This design was run with a modified .lib file in place of the original IHP SG13G2 PDK's. Gate delays, capacitances and power were changed (see the excerpt below), so these are not the results of the original IHP SG13G2. The PDK's .lef, .gds and wire RC files are unchanged.

## src/rtl/led_bit_serializer_pkg.sv

```systemverilog
// Shared definitions for the LED bit serializer: state encoding, counter-width
// helper and default timing for the 10 kHz LFOSC clock.
package led_show_pkg;

  typedef enum logic [1:0] {
    ST_IDLE,
    ST_SHOW,
    ST_GAP
  } state_t;

  localparam int DEFAULT_WIDTH = 32;
  // 125 ms per bit and a 250 ms blank between frames at 10 kHz
  localparam int DEFAULT_DWELL = 1250;
  localparam int DEFAULT_GAP   = 2500;

  // Width of a counter holding 0..n-1, never narrower than one bit.
  function automatic int cnt_width(input int n);
    return (n <= 2) ? 1 : $clog2(n);
  endfunction

endpackage

```

## src/rtl/led_bit_serializer_negate_n.sv

```systemverilog
// Combinational WIDTH-bit two's complement negation with a flag for the
// most-negative input, whose negation wraps back onto itself.
module negate_n #(
  parameter int WIDTH = 32
) (
  input  logic [WIDTH-1:0] value,
  output logic [WIDTH-1:0] neg,
  output logic             ovf
);

  localparam logic [WIDTH-1:0] MOST_NEG = {1'b1, {(WIDTH-1){1'b0}}};

  assign neg = ~value + WIDTH'(1);
  assign ovf = (value == MOST_NEG);

endmodule

```

## src/rtl/led_bit_serializer.sv

```systemverilog
// Captures a word (optionally negated) and blinks it out one bit at a time on
// a single LED. Define LED_BIT_SERIALIZER_MSB_FIRST_EN to show MSB first.
module led_bit_serializer
  import led_show_pkg::*;
#(
  parameter int WIDTH = DEFAULT_WIDTH,
  parameter int DWELL = DEFAULT_DWELL,
  parameter int GAP   = DEFAULT_GAP
) (
  input  logic                     clk,
  input  logic                     rst,
  input  logic                     start,
  input  logic [WIDTH-1:0]         data_in,
  input  logic                     negate,
  output logic                     busy,
  output logic                     done,
  output logic                     led,
  output logic [$clog2(WIDTH)-1:0] bit_idx,
  output logic                     ovf
);

  localparam int IDX_W = $clog2(WIDTH);
  localparam int DW_W  = cnt_width(DWELL);
  localparam int GP_W  = cnt_width(GAP);
  localparam logic [DW_W-1:0] DWELL_LAST = DW_W'(DWELL - 1);
  localparam logic [GP_W-1:0] GAP_LAST   = GP_W'((GAP > 0) ? GAP - 1 : 0);

`ifdef LED_BIT_SERIALIZER_MSB_FIRST_EN
  localparam logic [IDX_W-1:0] FIRST_IDX = IDX_W'(WIDTH - 1);
  localparam logic [IDX_W-1:0] LAST_IDX  = '0;
`else
  localparam logic [IDX_W-1:0] FIRST_IDX = '0;
  localparam logic [IDX_W-1:0] LAST_IDX  = IDX_W'(WIDTH - 1);
`endif

  state_t           state;
  logic [WIDTH-1:0] shift_reg;
  logic [WIDTH-1:0] neg_val;
  logic [WIDTH-1:0] capture_val;
  logic             neg_ovf;
  logic [IDX_W-1:0] next_idx;
  logic [DW_W-1:0]  dwell_cnt;
  logic [GP_W-1:0]  gap_cnt;

  negate_n #(
    .WIDTH(WIDTH)
  ) u_negate (
    .value(data_in),
    .neg  (neg_val),
    .ovf  (neg_ovf)
  );

  assign capture_val = negate ? neg_val : data_in;

`ifdef LED_BIT_SERIALIZER_MSB_FIRST_EN
  assign next_idx = bit_idx - IDX_W'(1);
`else
  assign next_idx = bit_idx + IDX_W'(1);
`endif

  // led is loaded together with bit_idx so the first bit is visible the
  // cycle right after the start edge.
  always_ff @(posedge clk) begin
    if (rst) begin
      state     <= ST_IDLE;
      led       <= 1'b0;
      busy      <= 1'b0;
      done      <= 1'b0;
      bit_idx   <= '0;
      ovf       <= 1'b0;
      dwell_cnt <= '0;
      gap_cnt   <= '0;
      shift_reg <= '0;
    end else begin
      done <= 1'b0;
      case (state)
        ST_IDLE: begin
          if (start) begin
            shift_reg <= capture_val;
            ovf       <= negate & neg_ovf;
            bit_idx   <= FIRST_IDX;
            led       <= capture_val[FIRST_IDX];
            dwell_cnt <= '0;
            busy      <= 1'b1;
            state     <= ST_SHOW;
          end
        end
        ST_SHOW: begin
          if (dwell_cnt == DWELL_LAST) begin
            dwell_cnt <= '0;
            if (bit_idx == LAST_IDX) begin
              led     <= 1'b0;
              gap_cnt <= '0;
              if (GAP == 0) begin
                state <= ST_IDLE;
                busy  <= 1'b0;
                done  <= 1'b1;
              end else begin
                state <= ST_GAP;
              end
            end else begin
              bit_idx <= next_idx;
              led     <= shift_reg[next_idx];
            end
          end else begin
            dwell_cnt <= dwell_cnt + DW_W'(1);
          end
        end
        ST_GAP: begin
          if (gap_cnt == GAP_LAST) begin
            state <= ST_IDLE;
            busy  <= 1'b0;
            done  <= 1'b1;
          end else begin
            gap_cnt <= gap_cnt + GP_W'(1);
          end
        end
        default: state <= ST_IDLE;
      endcase
    end
  end

endmodule

```

## config.mk

```make
export PLATFORM = ihp-sg13g2
export DESIGN_NAME = led_bit_serializer
export DESIGN_NICKNAME = d
export VERILOG_FILES = /design/src/rtl/led_bit_serializer_pkg.sv /design/src/rtl/led_bit_serializer_negate_n.sv /design/src/rtl/led_bit_serializer.sv
export SDC_FILE = /design/constraint.sdc
export NUM_CORES = 1
export LEC_CHECK = 0
export BUFFER_PORTS_ARGS = -buffer_cell sg13g2_buf_4
export CORE_MARGIN = 25
export CORE_UTILIZATION = 55
export CTS_BUF_LIST = sg13g2_buf_8 sg13g2_buf_16
export CTS_CLUSTER_SIZE = 4
export DETAILED_ROUTE_END_ITERATION = 10
export LIB_FILES = /design/modified/sg13g2_stdcell_typ_1p20V_25C.lib
export PLACE_DENSITY_LB_ADDON = 0.15
export SLEW_MARGIN = 20
export SYNTH_ARGS = -nofsm -noshare
export SYNTH_HDL_FRONTEND = slang
export SYNTH_SLANG_ARGS = --single-unit
```

## constraint.sdc

```tcl
create_clock -name clk -period 2.57 [get_ports clk]
set_input_delay 0.6425 -clock clk [delete_from_list [all_inputs] [get_ports clk]]
set_output_delay 0.6425 -clock clk [all_outputs]
set_load 0.01 [all_outputs]
```

## ihp-sg13g2_excerpts/config.mk

```make
# Some lines of ihp-sg13g2/config.mk
# A value set with ?= is a default, which the design's own settings replace.
export DONT_USE_CELLS += \
sg13g2_lgcp_1 \
sg13g2_sighold \
sg13g2_slgcp_1 \
sg13g2_dfrbp_2
export MIN_ROUTING_LAYER    ?= Metal2
export MAX_ROUTING_LAYER    ?= Metal5
```

## ihp-sg13g2_excerpts/tech.lef

```lef
# Some lines of ihp-sg13g2/lef/sg13g2_tech.lef
LAYER Metal1
  TYPE ROUTING ;
  DIRECTION HORIZONTAL ;
  PITCH 0.42 ;
  WIDTH 0.16 ;
END Metal1
LAYER Metal2
  TYPE ROUTING ;
  DIRECTION VERTICAL ;
  PITCH 0.48 ;
  WIDTH 0.20 ;
END Metal2
LAYER Metal3
  TYPE ROUTING ;
  DIRECTION HORIZONTAL ;
  PITCH 0.42 ;
  WIDTH 0.20 ;
END Metal3
LAYER Metal4
  TYPE ROUTING ;
  DIRECTION VERTICAL ;
  PITCH 0.48 ;
  WIDTH 0.20 ;
END Metal4
LAYER Metal5
  TYPE ROUTING ;
  DIRECTION HORIZONTAL ;
  PITCH 0.42 ;
  WIDTH 0.20 ;
END Metal5
# Some lines of ihp-sg13g2/lef/sg13g2_stdcell.lef
SITE CoreSite
  CLASS CORE ;
  SIZE 0.48 BY 3.78 ;
END CoreSite
```

## ihp-sg13g2_excerpts/setRC.tcl

```tcl
# Some lines of ihp-sg13g2/setRC.tcl
# kohm/um and pF/um, for estimates until the routed wires are extracted.
set_layer_rc -layer Metal2 -resistance 2.53519E-03 -capacitance 1.69121E-04
set_layer_rc -layer Metal3 -resistance 1.54329E-03 -capacitance 1.82832E-04
set_layer_rc -layer Metal4 -resistance 6.31424E-04 -capacitance 1.66454E-04
set_layer_rc -layer Metal5 -resistance 6.84051E-04 -capacitance 8.57431E-05
set_wire_rc -signal -resistance 2.07259E-03 -capacitance 1.73072E-04
set_wire_rc -clock -resistance 2.48603E-03 -capacitance 1.44812E-04
```

## ihp-sg13g2_excerpts/modified/cells.lib

```liberty
/* modified .lib (not the original values) */
/* An excerpt, not the whole library; the values are the modified ones that the flow read. It holds,
   for a selection of cell families, the type with the most total area after synthesis of run 1. It
   also covers part of the worst setup path after layout of run 1. Some of that path's arcs have
   their delay table, with only the index points near the path's slews and loads. The other tables
   are samples, cut to their first index points. Other cells, attributes and tables are omitted. */
/* /design/modified/sg13g2_stdcell_typ_1p20V_25C.lib (modified) */
library (sg13g2_stdcell_typ_1p20V_25C) {
  delay_model : table_lookup;
  capacitive_load_unit (1,pf);
  leakage_power_unit : "1pW";
  time_unit : "1ns";
  voltage_unit : "1V";
  nom_voltage : 1.2;
  power_lut_template (POWER_7x7ds1) {
    variable_1 : input_transition_time;
    variable_2 : total_output_net_capacitance;
  }
  lu_table_template (TIMING_DELAY_7x7ds1) {
    variable_1 : input_net_transition;
    variable_2 : total_output_net_capacitance;
  }
  power_lut_template (passive_POWER_7x1ds1) {
    variable_1 : input_transition_time;
  }
  cell (sg13g2_a21oi_1) {
    area : 9.072;
    cell_leakage_power : 66.3967;
    pin (Y) {
      direction : "output";
      function : "!((A1*A2)+B1)";
      timing () {
        related_pin : "A1";
        timing_sense : negative_unate;
        timing_type : combinational;
        cell_rise (TIMING_DELAY_7x7ds1) {
          index_1 ("0.0186, 0.0966, 0.174");
          index_2 ("0.001, 0.0234, 0.039");
          values ( \
            "0.0647361, 0.24661, 0.370856", \
            "0.100254, 0.291404, 0.416234", \
            "0.119697, 0.329064, 0.455483" \
          );
        }
      }
      internal_power () {
        related_pin : "B1";
        rise_power (POWER_7x7ds1) {
          index_1 ("0.0186, 0.0966");
          index_2 ("0.001, 0.0234, 0.039");
          values ( \
            "0.00449775, 0.00539515, 0.00531236", \
            "0.00437853, 0.00489602, 0.00499235" \
          );
        }
      }
    }
    pin (A1) {
      direction : "input";
      capacitance : 0.00274267;
    }
    pin (A2) {
      direction : "input";
      capacitance : 0.00277504;
    }
    pin (B1) {
      direction : "input";
      capacitance : 0.00261924;
    }
  }
  cell (sg13g2_and4_1) {
    area : 14.5152;
    cell_leakage_power : 110.894;
    pin (X) {
      direction : "output";
      function : "(A*B*C*D)";
      timing () {
        related_pin : "A";
        timing_sense : positive_unate;
        timing_type : combinational;
        cell_rise (TIMING_DELAY_7x7ds1) {
          index_1 ("0.0186, 0.0966");
          index_2 ("0.001, 0.0234, 0.039");
          values ( \
            "0.171812, 0.296941, 0.365749", \
            "0.217229, 0.343394, 0.412079" \
          );
        }
      }
    }
    pin (A) {
      direction : "input";
      capacitance : 0.00229868;
    }
    pin (B) {
      direction : "input";
      capacitance : 0.00242092;
    }
    pin (C) {
      direction : "input";
      capacitance : 0.00241645;
    }
    pin (D) {
      direction : "input";
      capacitance : 0.00242418;
    }
  }
  cell (sg13g2_buf_1) {
    area : 7.2576;
    cell_leakage_power : 59.5712;
    pin (X) {
      direction : "output";
      function : "A";
      timing () {
        related_pin : "A";
        timing_sense : positive_unate;
        timing_type : combinational;
        cell_rise (TIMING_DELAY_7x7ds1) {
          index_1 ("0.174, 0.3294");
          index_2 ("0.001, 0.0234, 0.039, 0.0648");
          values ( \
            "0.145303, 0.239091, 0.30008, 0.400791", \
            "0.186071, 0.283786, 0.34466, 0.444916" \
          );
        }
      }
    }
    pin (A) {
      direction : "input";
      capacitance : 0.00215022;
    }
  }
  cell (sg13g2_dfrbpq_1) {
    area : 48.9888;
    cell_leakage_power : 229.732;
    pin (Q) {
      direction : "output";
      function : "IQ";
      timing () {
        related_pin : "CLK";
        timing_sense : non_unate;
        timing_type : rising_edge;
        cell_fall (TIMING_DELAY_7x7ds1) {
          index_1 ("0.0186, 0.0966, 0.174");
          index_2 ("0.001, 0.0234");
          values ( \
            "0.268456, 0.363865", \
            "0.333896, 0.429524", \
            "0.377888, 0.473466" \
          );
        }
      }
    }
    pin (CLK) {
      direction : "input";
      capacitance : 0.00221574;
      internal_power () {
        rise_power (passive_POWER_7x1ds1) {
          index_1 ("0.0186, 0.0966, 0.174");
          values ( \
            "0.0176749, 0.0170568, 0.017099" \
          );
        }
      }
    }
    pin (D) {
      direction : "input";
      capacitance : 0.0011357;
    }
    pin (RESET_B) {
      direction : "input";
      capacitance : 0.00406933;
    }
    ff (IQ,IQN) {
      clear : "RESET_B'";
      clocked_on : "CLK";
      next_state : "D";
    }
  }
  cell (sg13g2_inv_1) {
    area : 5.4432;
    cell_leakage_power : 31.5016;
    pin (Y) {
      direction : "output";
      function : "!(A)";
      timing () {
        related_pin : "A";
        timing_sense : negative_unate;
        timing_type : combinational;
        cell_rise (TIMING_DELAY_7x7ds1) {
          index_1 ("0.0186, 0.0966, 0.174");
          index_2 ("0.001, 0.0234, 0.039");
          values ( \
            "0.0267341, 0.110366, 0.166578", \
            "0.0517834, 0.165593, 0.224045", \
            "0.0642971, 0.209339, 0.274608" \
          );
        }
      }
    }
    pin (A) {
      direction : "input";
      capacitance : 0.00215059;
    }
  }
  cell (sg13g2_mux4_1) {
    area : 38.1024;
    cell_leakage_power : 255.736;
    pin (X) {
      direction : "output";
      function : "(A0*(!S0*!S1))+(A1*(S0*!S1))+(A2*(!S0*S1))+(A3*(S0*S1))";
      timing () {
        related_pin : "A0";
        timing_sense : positive_unate;
        timing_type : combinational;
        cell_rise (TIMING_DELAY_7x7ds1) {
          index_1 ("0.0186, 0.0966");
          index_2 ("0.001, 0.0234, 0.039");
          values ( \
            "0.237863, 0.375713, 0.453506", \
            "0.294872, 0.432955, 0.510777" \
          );
        }
      }
    }
    pin (A0) {
      direction : "input";
      capacitance : 0.00308846;
    }
    pin (A1) {
      direction : "input";
      capacitance : 0.00306331;
    }
    pin (A2) {
      direction : "input";
      capacitance : 0.00308697;
    }
    pin (A3) {
      direction : "input";
      capacitance : 0.00315552;
    }
    pin (S0) {
      direction : "input";
      capacitance : 0.00915615;
    }
    pin (S1) {
      direction : "input";
      capacitance : 0.00557004;
    }
  }
  cell (sg13g2_nand2_1) {
    area : 7.2576;
    cell_leakage_power : 47.1224;
    pin (Y) {
      direction : "output";
      function : "!(A*B)";
    }
    pin (A) {
      direction : "input";
      capacitance : 0.00216445;
    }
    pin (B) {
      direction : "input";
      capacitance : 0.00223359;
    }
  }
  cell (sg13g2_nand4_1) {
    area : 10.8864;
    pin (Y) {
      direction : "output";
      function : "!(A*B*C*D)";
      timing () {
        related_pin : "D";
        timing_sense : negative_unate;
        timing_type : combinational;
        cell_fall (TIMING_DELAY_7x7ds1) {
          index_1 ("0.174, 0.3294, 0.6408");
          index_2 ("0.001, 0.0234");
          values ( \
            "0.18469, 0.457617", \
            "0.222635, 0.516862", \
            "0.273946, 0.61667" \
          );
        }
      }
    }
    pin (A) {
      direction : "input";
      capacitance : 0.00215327;
    }
    pin (B) {
      direction : "input";
      capacitance : 0.00225775;
    }
    pin (C) {
      direction : "input";
      capacitance : 0.0022718;
    }
    pin (D) {
      direction : "input";
      capacitance : 0.00224951;
    }
  }
  cell (sg13g2_nor2_1) {
    area : 7.2576;
    cell_leakage_power : 35.6571;
    pin (Y) {
      direction : "output";
      function : "!(A+B)";
      internal_power () {
        related_pin : "B";
        rise_power (POWER_7x7ds1) {
          index_1 ("0.0186, 0.0966, 0.174");
          index_2 ("0.001, 0.0234");
          values ( \
            "0.00369289, 0.00438361", \
            "0.00355498, 0.00396486", \
            "0.00380973, 0.00392829" \
          );
        }
      }
    }
    pin (A) {
      direction : "input";
      capacitance : 0.00249336;
    }
    pin (B) {
      direction : "input";
      capacitance : 0.00239363;
    }
  }
  cell (sg13g2_nor4_1) {
    area : 10.8864;
    pin (Y) {
      direction : "output";
      function : "!(A+B+C+D)";
      timing () {
        related_pin : "A";
        timing_sense : negative_unate;
        timing_type : combinational;
        cell_rise (TIMING_DELAY_7x7ds1) {
          index_1 ("0.0966, 0.174");
          index_2 ("0.001, 0.0234");
          values ( \
            "0.227269, 0.657964", \
            "0.254399, 0.689051" \
          );
        }
      }
    }
    pin (A) {
      direction : "input";
      capacitance : 0.00244913;
    }
    pin (B) {
      direction : "input";
      capacitance : 0.00246246;
    }
    pin (C) {
      direction : "input";
      capacitance : 0.00243731;
    }
    pin (D) {
      direction : "input";
      capacitance : 0.00232272;
    }
  }
  cell (sg13g2_o21ai_1) {
    area : 9.072;
    cell_leakage_power : 94.98;
    pin (Y) {
      direction : "output";
      function : "!((A1+A2)*B1)";
      timing () {
        related_pin : "A2";
        timing_sense : negative_unate;
        timing_type : combinational;
        cell_rise (TIMING_DELAY_7x7ds1) {
          index_1 ("0.174, 0.3294, 0.6408");
          index_2 ("0.0234, 0.039");
          values ( \
            "0.278191, 0.383108", \
            "0.340947, 0.452047", \
            "0.441143, 0.572691" \
          );
        }
      }
    }
    pin (A1) {
      direction : "input";
      capacitance : 0.00296696;
    }
    pin (A2) {
      direction : "input";
      capacitance : 0.00293973;
    }
    pin (B1) {
      direction : "input";
      capacitance : 0.00282447;
    }
  }
  cell (sg13g2_or3_1) {
    area : 12.7008;
    cell_leakage_power : 46.3307;
    pin (X) {
      direction : "output";
      function : "(A+B+C)";
      timing () {
        related_pin : "A";
        timing_sense : positive_unate;
        timing_type : combinational;
        cell_rise (TIMING_DELAY_7x7ds1) {
          index_1 ("0.0186, 0.0966");
          index_2 ("0.001, 0.0234, 0.039");
          values ( \
            "0.071012, 0.145417, 0.193498", \
            "0.115986, 0.190825, 0.238862" \
          );
        }
      }
    }
    pin (A) {
      direction : "input";
      capacitance : 0.00256829;
    }
    pin (B) {
      direction : "input";
      capacitance : 0.00250235;
    }
    pin (C) {
      direction : "input";
      capacitance : 0.00237905;
    }
  }
  cell (sg13g2_tiehi) {
    area : 7.2576;
    cell_leakage_power : 26.7104;
    pin (L_HI) {
      direction : "output";
      function : "1";
    }
  }
  cell (sg13g2_xnor2_1) {
    area : 14.5152;
    cell_leakage_power : 140.232;
    pin (Y) {
      direction : "output";
      function : "!(A^B)";
      timing () {
        related_pin : "A";
        timing_sense : non_unate;
        timing_type : combinational;
        cell_rise (TIMING_DELAY_7x7ds1) {
          index_1 ("0.0186, 0.0966, 0.174");
          index_2 ("0.001, 0.0234");
          values ( \
            "0.0913854, 0.313177", \
            "0.137656, 0.367219", \
            "0.166399, 0.413897" \
          );
        }
      }
    }
    pin (A) {
      direction : "input";
      capacitance : 0.00489096;
    }
    pin (B) {
      direction : "input";
      capacitance : 0.00442683;
    }
  }
}
```

The following results are with the modified .lib, not the original.
* The excerpt's cells in the synthesized netlist of run 1
** Cells by type
- dfrbpq_1 :: count 65, area 3184.3 um^2
- nor2_1 :: count 65, area 471.7 um^2
- a21oi_1 :: count 47, area 426.4 um^2
- o21ai_1 :: count 37, area 335.7 um^2
- xnor2_1 :: count 21, area 304.8 um^2
- nand2_1 :: count 38, area 275.8 um^2
- buf_1 :: count 28, area 203.2 um^2
- nand4_1 :: count 13, area 141.5 um^2
- and4_1 :: count 9, area 130.6 um^2
- mux4_1 :: count 3, area 114.3 um^2
- inv_1 :: count 18, area 98.0 um^2
- nor4_1 :: count 7, area 76.2 um^2
- or3_1 :: count 4, area 50.8 um^2
- tiehi :: count 1, area 7.3 um^2
- other types (20) :: count 140, area 1580.2 um^2
- all cells :: count 496, area 7400.7 um^2

* Worst setup path after layout of run 1, arc by arc
With extracted wires. A load is pins plus wire; the timer also models wire resistance, so a delay can differ from the table's value at that load.
** Launch
- Path kind :: reg-to-reg
- Clock arrival at the launching flip-flop :: 0.4156 ns
** Arcs
- dfrbpq_1 :: pins CLK to Q, edge in and out rise to fall, input wire delay 0.0000 ns, input slew 0.0409 ns, output load 0.0215 pF, cell delay 0.3745 ns, output arrival 0.7901 ns
- nor4_1 :: pins A to Y, edge in and out fall to rise, input wire delay 0.0002 ns, input slew 0.1280 ns, output load 0.0059 pF, cell delay 0.3321 ns, output arrival 1.1223 ns
- nand4_1 :: pins D to Y, edge in and out rise to fall, input wire delay 0.0001 ns, input slew 0.2584 ns, output load 0.0065 pF, cell delay 0.2752 ns, output arrival 1.3976 ns
- o21ai_1 :: pins A2 to Y, edge in and out fall to rise, input wire delay 0.0001 ns, input slew 0.1829 ns, output load 0.0250 pF, cell delay 0.2922 ns, output arrival 1.6899 ns
- buf_1 :: pins A to X, edge in and out rise to rise, input wire delay 0.0002 ns, input slew 0.2704 ns, output load 0.0295 pF, cell delay 0.2905 ns, output arrival 1.9805 ns
- buf_1 :: pins A to X, edge in and out rise to rise, input wire delay 0.0001 ns, input slew 0.1781 ns, output load 0.0118 pF, cell delay 0.1918 ns, output arrival 2.1725 ns
- nand3_1 :: pins C to Y, edge in and out rise to fall, input wire delay 0.0001 ns, input slew 0.0841 ns, output load 0.0073 pF, cell delay 0.1720 ns, output arrival 2.3446 ns
- a21oi_1 :: pins A1 to Y, edge in and out fall to rise, input wire delay 0.0001 ns, input slew 0.1356 ns, output load 0.0032 pF, cell delay 0.1301 ns, output arrival 2.4748 ns
** At the end point
- Data arrival time :: 2.4748 ns
- Data required time :: 2.7460 ns
- Path slack :: 0.2712 ns

The following results are with the modified .lib, not the original.
==> flow_summary.yaml, run 1 <==
global_routing:
  grt_start_max_net_pins: 17
  antenna_found_initial: 0
  use_metal4: 0.000479
  grt_remaining_overflow: 0
  use_metal2: 0.191
  grt_use_metal3: 0.114
  grt_pass1_vias: 3802
  grt_usage: 0.0742
  gr-max-usage-layer: "Metal2"
  grt_pass1_wl_mm: 24.2
timing:
  setup_slack_ns: 0.271
  worstMarginPinSlew_ns: 0.409
  rsz0062_at_grt: "no"
  final_max_slew_viol_count: 0
  period_share: 0.894
  fmax_mhz: 435
  hold_ws_ns: 0.491
  slew_headroom: 0.837
  report.final.setup_viol: 0
  hold_viol: 0
  post-route-min-period_ns: 2.30
  finalClockSkew_ns: 0.00666
  fanout_violations: 1
drt:
  drt_iter0_drc: 212
  drc_errors: 0
  route.metal3.wl_mm: 6.38
  wl_per_cell_um: 22.8
  via_per_inst: 5.84
  dr.pass1.iters: 4
  antenna_left: 0
  wl_metal2_mm: 8.03
  via_count: 3812
  wirelength_mm: 14.9
  wl_metal4_um: 424
floorplan:
  tap_cells: 0
  core_area_sq_um: 13100
  row_count: 30
  die_height_um: 166
  io_pins: 45
  dieArea_sq_um: 27600
  die_w_um: 166
  start_util: 0.567
synth:
  ys_ff_latch: 65
  synthMuxAreaShare: 0.0302
  netlist_area_sq_um: 7400
  synth_compound_area_frac: 0.120
  synthDistinctLibCells: 34
  synth_comb_area_leader: "simple AND/OR/NAND/NOR gates"
  syn-instance-count: 496
  synth_xor_area_frac: 0.0804
  yosysWarnings: 1
  ys_seq_area_frac: 0.430
  syn_avg_cell_area_sq_um: 14.9
  yosys.area_share.simple: 0.285
cts:
  cts_max_path_buffers: 2
  postCtsResizedCells: 0
  hold_buffers: 0
  clock-sinks: 65
  cts_root_buffer: "buf_8"
  cts_tree: "done"
  ctsHtreeMaxLevel: 4
  cts_inserted_buffers: 17
  insertion_delay_ns: 0.42
  clk_pin_slew_ns: 0.04
critical_path:
  critPathMaxFanout: 7
  critPathArrivalTime_ns: 2.47
  cp-start-kind: "register"
  cp.required_ns: 2.75
  r2r_setup_slack_ns: 0.27
  critPathKind: "register to register"
  reg2reg_depth: 7
  critPathCaptureType: "register"
place:
  placed_cell_area_sq_um: 8580
  place.detailed.hpwl_mm: 11.4
  place.gp.congestion: 0.507
  dp_cells: 617
  io_buffers: 44
  dp_slack_ns: -0.0846
power:
  total_power_w: 0.00438
  peakVddDrop_mv: 5.04
  power.density_nw_per_um2: 464
  total_leakage_power_nw: 138
min_path:
  hold_path_depth: 2
  hold_class: "register to register"
layout:
  nFillCells: 628
  drive_gt1_frac: 0.107
  diodes: 0
  largest_reg_flops: 31
  area_growth_pct: 27.6
  design_area_sq_um: 9440
  instances_no_fill: 653
  nets: 676
run:
  drv_cap: 0
outcome:
  status: "finished with violations"
  violations: "fanout limit"
[cell usage in the layout (no fill, tap or decap), types with 3 or more instances in the layout]
cell and count:
buf_1 48, buf_4 44, mux4_1 3, nand2b_1 12, and2_1 7, inv_1 33
o21ai_1 37, a221oi_1 3, a22oi_1 5, nand3_1 24, and4_1 9, nor2_1 65
mux2_1 6, nand3b_1 6, nor2b_1 9, nand2_1 38, xor2_1 20, and3_1 6
nor3_1 21, or3_1 4, buf_2 4, nor4_1 7, or2_1 5, nand4_1 13
buf_16 16, a21oi_1 47, xnor2_1 21, tiehi 65, dfrbpq_1 65
[logic make-up after synthesis]
family | count (synthesis)
other | 1
muxes | 9
xor gates and xnor gates | 41
AOI/OAI and AO/OA | 94
and+or+nand+nor | 232
buffers and inverters | 54
DFF | 65
[Yosys cell counts, drive strengths merged]
cell / count / area [sq um]
nand2b: 12 / 109
and4: 9 / 131
inv: 18 / 98.0
mux2: 6 / 109
a221oi: 3 / 43.5
nor4: 9 / 120
or2: 5 / 45.4
nand2: 38 / 276
nor3: 22 / 207
nor2: 66 / 483
nand3: 24 / 218
o21ai: 37 / 336
and2: 7 / 63.5
mux4: 3 / 114
or4: 2 / 29.0
xnor2: 21 / 305
xor2: 20 / 290
or3: 4 / 50.8
nand4: 13 / 142
buf: 36 / 301
a21o: 2 / 25.4
nand3b: 6 / 76.2
tiehi: 1 / 7.26
and3: 6 / 76.2
a22oi: 5 / 54.2
a21oi: 47 / 426
nor2b: 9 / 81.6
dfrbpq: 65 / 3180
[path summary, 6_finish.rpt]
kind / start / end
worst min-delay path: shift_reg[19] / shift_reg[19]
worst min register to register: shift_reg[19] / shift_reg[19]
worst max register to register: gap_cnt[2] / gap_cnt[0]
worst max-delay path: gap_cnt[2] / gap_cnt[0]
[worst max-delay path, stage by stage (launching register included)]
cell and delay (ns):
dfrbpq_1 0.37, nor4_1 0.33, nand4_1 0.28, o21ai_1 0.29
buf_1 0.29, buf_1 0.19, nand3_1 0.17, a21oi_1 0.13
[metrics by stage]
| step | setup TNS [ns] | util |
|---|---|---|
| floorplan | 0 | - |
| global placement | 0 | 0.657 |
| detailed placement | -0.130 | 0.657 |
| CTS | 0 | 0.720 |
| global route | 0 | 0.723 |
| finish | 0 | 0.723 |
[timing repair]
item	4_1_cts	5_1_grt
setup buffers	0	4
endpoints found under the hold margin	0	0
setup endpoints to repair	0	3
[metal layers]
| metal | vias to the layer above | share of wire |
|---|---|---|
| Metal4 | 4 | 0.029 |
| Metal5 | - | 0.0022 |
| Metal1 | 1994 | - |
| Metal3 | 101 | 0.43 |
| Metal2 | 1713 | 0.54 |
[report_power, final]
group / total (W) / internal, W / switching, W
Sequential: 0.00229 / 0.00227 / 0.0000178
Combinational: 0.000251 / 0.000147 / 0.000104
Clock: 0.00184 / 0.00149 / 0.000352
Total: 0.00438 / 0.00391 / 0.000474
[layout make-up]
cell class	instances	area (sq um)	share of cell area
sequential	65	3180	0.337
timing repair buffer	97	1050	0.111
tie	65	472	0.0500
multi-input combinational	376	3810	0.404
clock inverter	15	81.6	0.00865
clock buffer	17	749	0.0794
inverter	18	98.0	0.0104
Power figures use the tool's default switching activity.
==> run 2: changes to the inputs <==
- CORE_ASPECT_RATIO: not set -> 1.75
The following results are with the modified .lib, not the original.
==> flow_summary.yaml, run 2 (synthesis gave the netlist of run 1 again) <==
outcome:
  status: "finished with violations"
  violations: "fanout limit"
power:
  power.density_nw_per_um2: 464
  total_power_w: 0.00437
  peakVddDrop_mv: 4.89
  total_leakage_power_nw: 142
timing:
  report.final.setup_viol: 0
  period_share: 0.907
  post-route-min-period_ns: 2.33
  rsz0062_at_grt: "no"
  slew_headroom: 0.839
  fanout_violations: 1
  finalClockSkew_ns: 0.0118
  worstMarginPinSlew_ns: 0.403
  fin_setup_tns_ns: 0
  setup_slack_ns: 0.239
  hold_viol: 0
  fmax_mhz: 429
  final_max_slew_viol_count: 0
floorplan:
  start_util: 0.563
  tap_cells: 0
  core_area_sq_um: 13100
  die_height_um: 203
  die_w_um: 138
  dieArea_sq_um: 28000
  io_pins: 45
  row_count: 40
cts:
  insertion_delay_ns: 0.42
  cts_setup_buffers: 0
  cts_root_buffer: "buf_8"
  cts_inserted_buffers: 17
  postCtsResizedCells: 0
  ctsHtreeMaxLevel: 4
  clock-sinks: 65
  cts_max_path_buffers: 2
  hold_buffers: 0
  clk_pin_slew_ns: 0.04
  cts_tree: "done"
critical_path:
  cp.required_ns: 2.77
  critPathKind: "register to register"
  cp-start-kind: "register"
  crit_start: "dwell_cnt[1]"
  critPathArrivalTime_ns: 2.53
  critPathMaxFanout: 8
  critPathCaptureType: "register"
  r2r_start: "dwell_cnt[1]"
layout:
  instances_no_fill: 649
  diodes: 0
  final_core_util: 0.717
  nets: 672
  largest_reg_flops: 31
  drive_gt1_frac: 0.111
  area_growth_pct: 27.2
  final_cell_mix: "65 x nor2_1, 65 x dfrbpq_1, 65 x tiehi, 47 x a21oi_1, 44 x buf_4"
drt:
  via_per_inst: 5.87
  drc_errors: 0
  drt_iter0_drc: 257
  wirelength_mm: 14.1
  wl_per_cell_um: 21.8
  antenna_left: 0
  via_count: 3811
  dr.pass1.iters: 5
place:
  dp_cells: 617
  place.gp.congestion: 0.524
  io_buffers: 44
  dp_slack_ns: -0.0405
  place.detailed.hpwl_mm: 11.2
run:
  drv_cap: 0
global_routing:
  grt_usage: 0.0704
  grt_pass1_vias: 3630
  grt_pass1_wl_mm: 22.5
  grt_start_max_net_pins: 17
  antenna_found_initial: 0
  grt_remaining_overflow: 0
min_path:
  min_from: "shift_reg[19]"
  hold_class: "register to register"
[run 2: power breakdown]
group          switching (W)  total, W  internal (W)
Clock               0.000344   0.00183       0.00149
Combinational       0.000103  0.000250      0.000148
Sequential         0.0000175   0.00229       0.00227
Total               0.000464   0.00437       0.00391
[run 2: final cells by class]
class / count / area [sq um]
Inverter: 18 / 98.0
Timing Repair Buffer: 93 / 1020
Multi-Input combinational cell: 376 / 3810
Clock buffer: 17 / 749
Fill cell: 629 / 3720
Sequential cell: 65 / 3180
Clock inverter: 15 / 81.6
Tie cell: 65 / 472
[run 2: critical path: stages (launching register included)]
cell and delay (ns):
dfrbpq_1 0.37, nor3_1 0.30, nand4_1 0.47, or3_1 0.34, buf_2 0.21, a21oi_1 0.14, xnor2_1 0.20, nor2_1 0.09
[run 2: final timing paths]
path	end	slack, ns	depth (start not counted)
setup / recovery	gap_cnt[11]	0.24	7
hold / removal	shift_reg[19]	0.50	2
setup reg to reg	gap_cnt[11]	0.24	7
hold reg to reg	shift_reg[19]	0.50	2
[run 2: metal layers]
metal	GRT usage	routed length, um	vias to the layer above
Metal1	-	-	1996
Metal5	0	0	-
Metal2	0.195	8060	1698
Metal4	0.00193	675	0
Metal3	0.0967	5380	117
[run 2: through the flow]
step	cell area (sq um)	hold WS, ns
finish	9420	0.498
global route	9420	0.521
CTS	9420	0.500
detailed placement	8590	0.480
global placement	8590	0.460
floorplan	7870	0.420
==> run 3: changes to the inputs <==
- clock period: 2.57 -> 2.7 ns (I/O delays scaled with it)
The following results are with the modified .lib, not the original.
==> flow_summary.yaml, run 3 (synthesis gave the netlist of run 1 again) <==
floorplan:
  die_height_um: 203
  tap_cells: 0
  die_w_um: 138
  dieArea_sq_um: 28000
  core_area_sq_um: 13100
  io_pins: 45
  row_count: 40
  start_util: 0.563
global_routing:
  grt_pass1_vias: 3740
  grt_start_max_net_pins: 17
  grt_pass1_wl_mm: 23.5
  grt_usage: 0.0729
  antenna_found_initial: 0
  grt_remaining_overflow: 0
place:
  dp_slack_ns: 0.0905
  io_buffers: 44
  place.detailed.hpwl_mm: 11.3
  dp_cells: 615
  place.gp.congestion: 0.517
drt:
  antenna_left: 0
  via_per_inst: 5.76
  route.metal3.wl_mm: 5.25
  dr.pass1.iters: 4
  wirelength_mm: 14.4
  wl_per_cell_um: 22.2
  via_count: 3729
  drt_iter0_drc: 276
  wl_metal4_um: 565
  wl_metal2_mm: 8.58
  drc_errors: 0
critical_path:
  critPathArrivalTime_ns: 1.60
  critPathKind: "register to output port"
  critPathCaptureType: "output port"
  cp.required_ns: 2.03
  critPathSlowestCell: "dfrbpq_1"
  critPathMaxFanout: 7
  worst_path_largest_cell_delay_ns: 0.32
  cp-start-kind: "register"
  critPathMostFrequentCell: "buf_1"
  crit_chain: "buf_1, buf_1, buf_4"
timing:
  worstMarginPinSlew_ns: 0.356
  fanout_violations: 1
  fin_setup_tns_ns: 0
  finalClockSkew_ns: 0.00549
  slew_headroom: 0.858
  setup_slack_ns: 0.428
  fmax_mhz: 440
  final_max_slew_viol_count: 0
  post-route-min-period_ns: 2.27
  report.final.setup_viol: 0
  hold_viol: 0
  period_share: 0.842
  rsz0062_at_grt: "no"
layout:
  diodes: 0
  drive_gt1_frac: 0.105
  area_growth_pct: 26.9
  nFillCells: 655
  instances_no_fill: 647
  final_cell_mix: "65 x nor2_1, 65 x dfrbpq_1, 65 x tiehi, 47 x a21oi_1"
  largest_reg_flops: 31
  nets: 670
  final_core_util: 0.715
outcome:
  violations: "fanout limit"
  status: "finished with violations"
power:
  total_power_w: 0.00416
  total_leakage_power_nw: 140
  peakVddDrop_mv: 5.03
  power.density_nw_per_um2: 443
cts:
  hold_buffers: 0
  ctsHtreeMaxLevel: 4
  cts_setup_buffers: 0
  clk_pin_slew_ns: 0.04
  insertion_delay_ns: 0.42
  cts_root_buffer: "buf_8"
  cts_max_path_buffers: 2
  clock-sinks: 65
  postCtsResizedCells: 0
  cts_inserted_buffers: 17
  cts_tree: "done"
min_path:
  hold_class: "register to register"
run:
  drv_cap: 0
run 3: cell types whose count changed in the layout (fill, tap and decap cells not counted), sizes merged:
cell  change
buf       -2
run 3: stage by stage:
stage,cell area (sq um),hold slack (ns)
finish,9390,0.483
global route,9390,0.514
CTS,9390,0.482
detailed placement,8560,0.462
global placement,8560,0.459
floorplan,7870,0.420
run 3: final cells by class:
cell class              instances  area, sq um  area share
clock buffers                  17          749      0.0798
clock inverters                15         81.6     0.00869
inverters                      18         98.0      0.0104
multi-input cells             376         3810       0.406
flip-flops and latches         65         3180       0.339
tie cells                      65          472      0.0502
repair buffers                 91         1000       0.106
run 3: metal layers:
layer,track usage,up-vias,part of all wire
Metal5,0,-,0
Metal4,0.00177,0,0.039
Metal3,0.0950,106,0.36
Metal2,0.208,1628,0.60
Metal1,-,1995,-
run 3: worst max-delay path: cells and delay by family (launching register included):
| kind | cells | cell delay (ns) |
|---|---|---|
| flops | 1 | 0.32 |
| buf+inv | 3 | 0.85 |
run 3: path summary, 6_finish.rpt:
check                  end     startpoint  slack, ns  cells past startpoint
max             bit_idx[0]     bit_idx[0]       0.43                      3
min          shift_reg[19]  shift_reg[19]       0.48                      2
max reg2reg     gap_cnt[9]     gap_cnt[2]       0.46                      7
min reg2reg  shift_reg[19]  shift_reg[19]       0.48                      2
run 3: where the power goes:
group | internal, W | switching [W]
clock network | 0.00142 | 0.000327
logic | 0.000140 | 0.0000986
registers | 0.00216 | 0.0000162
total | 0.00372 | 0.000441
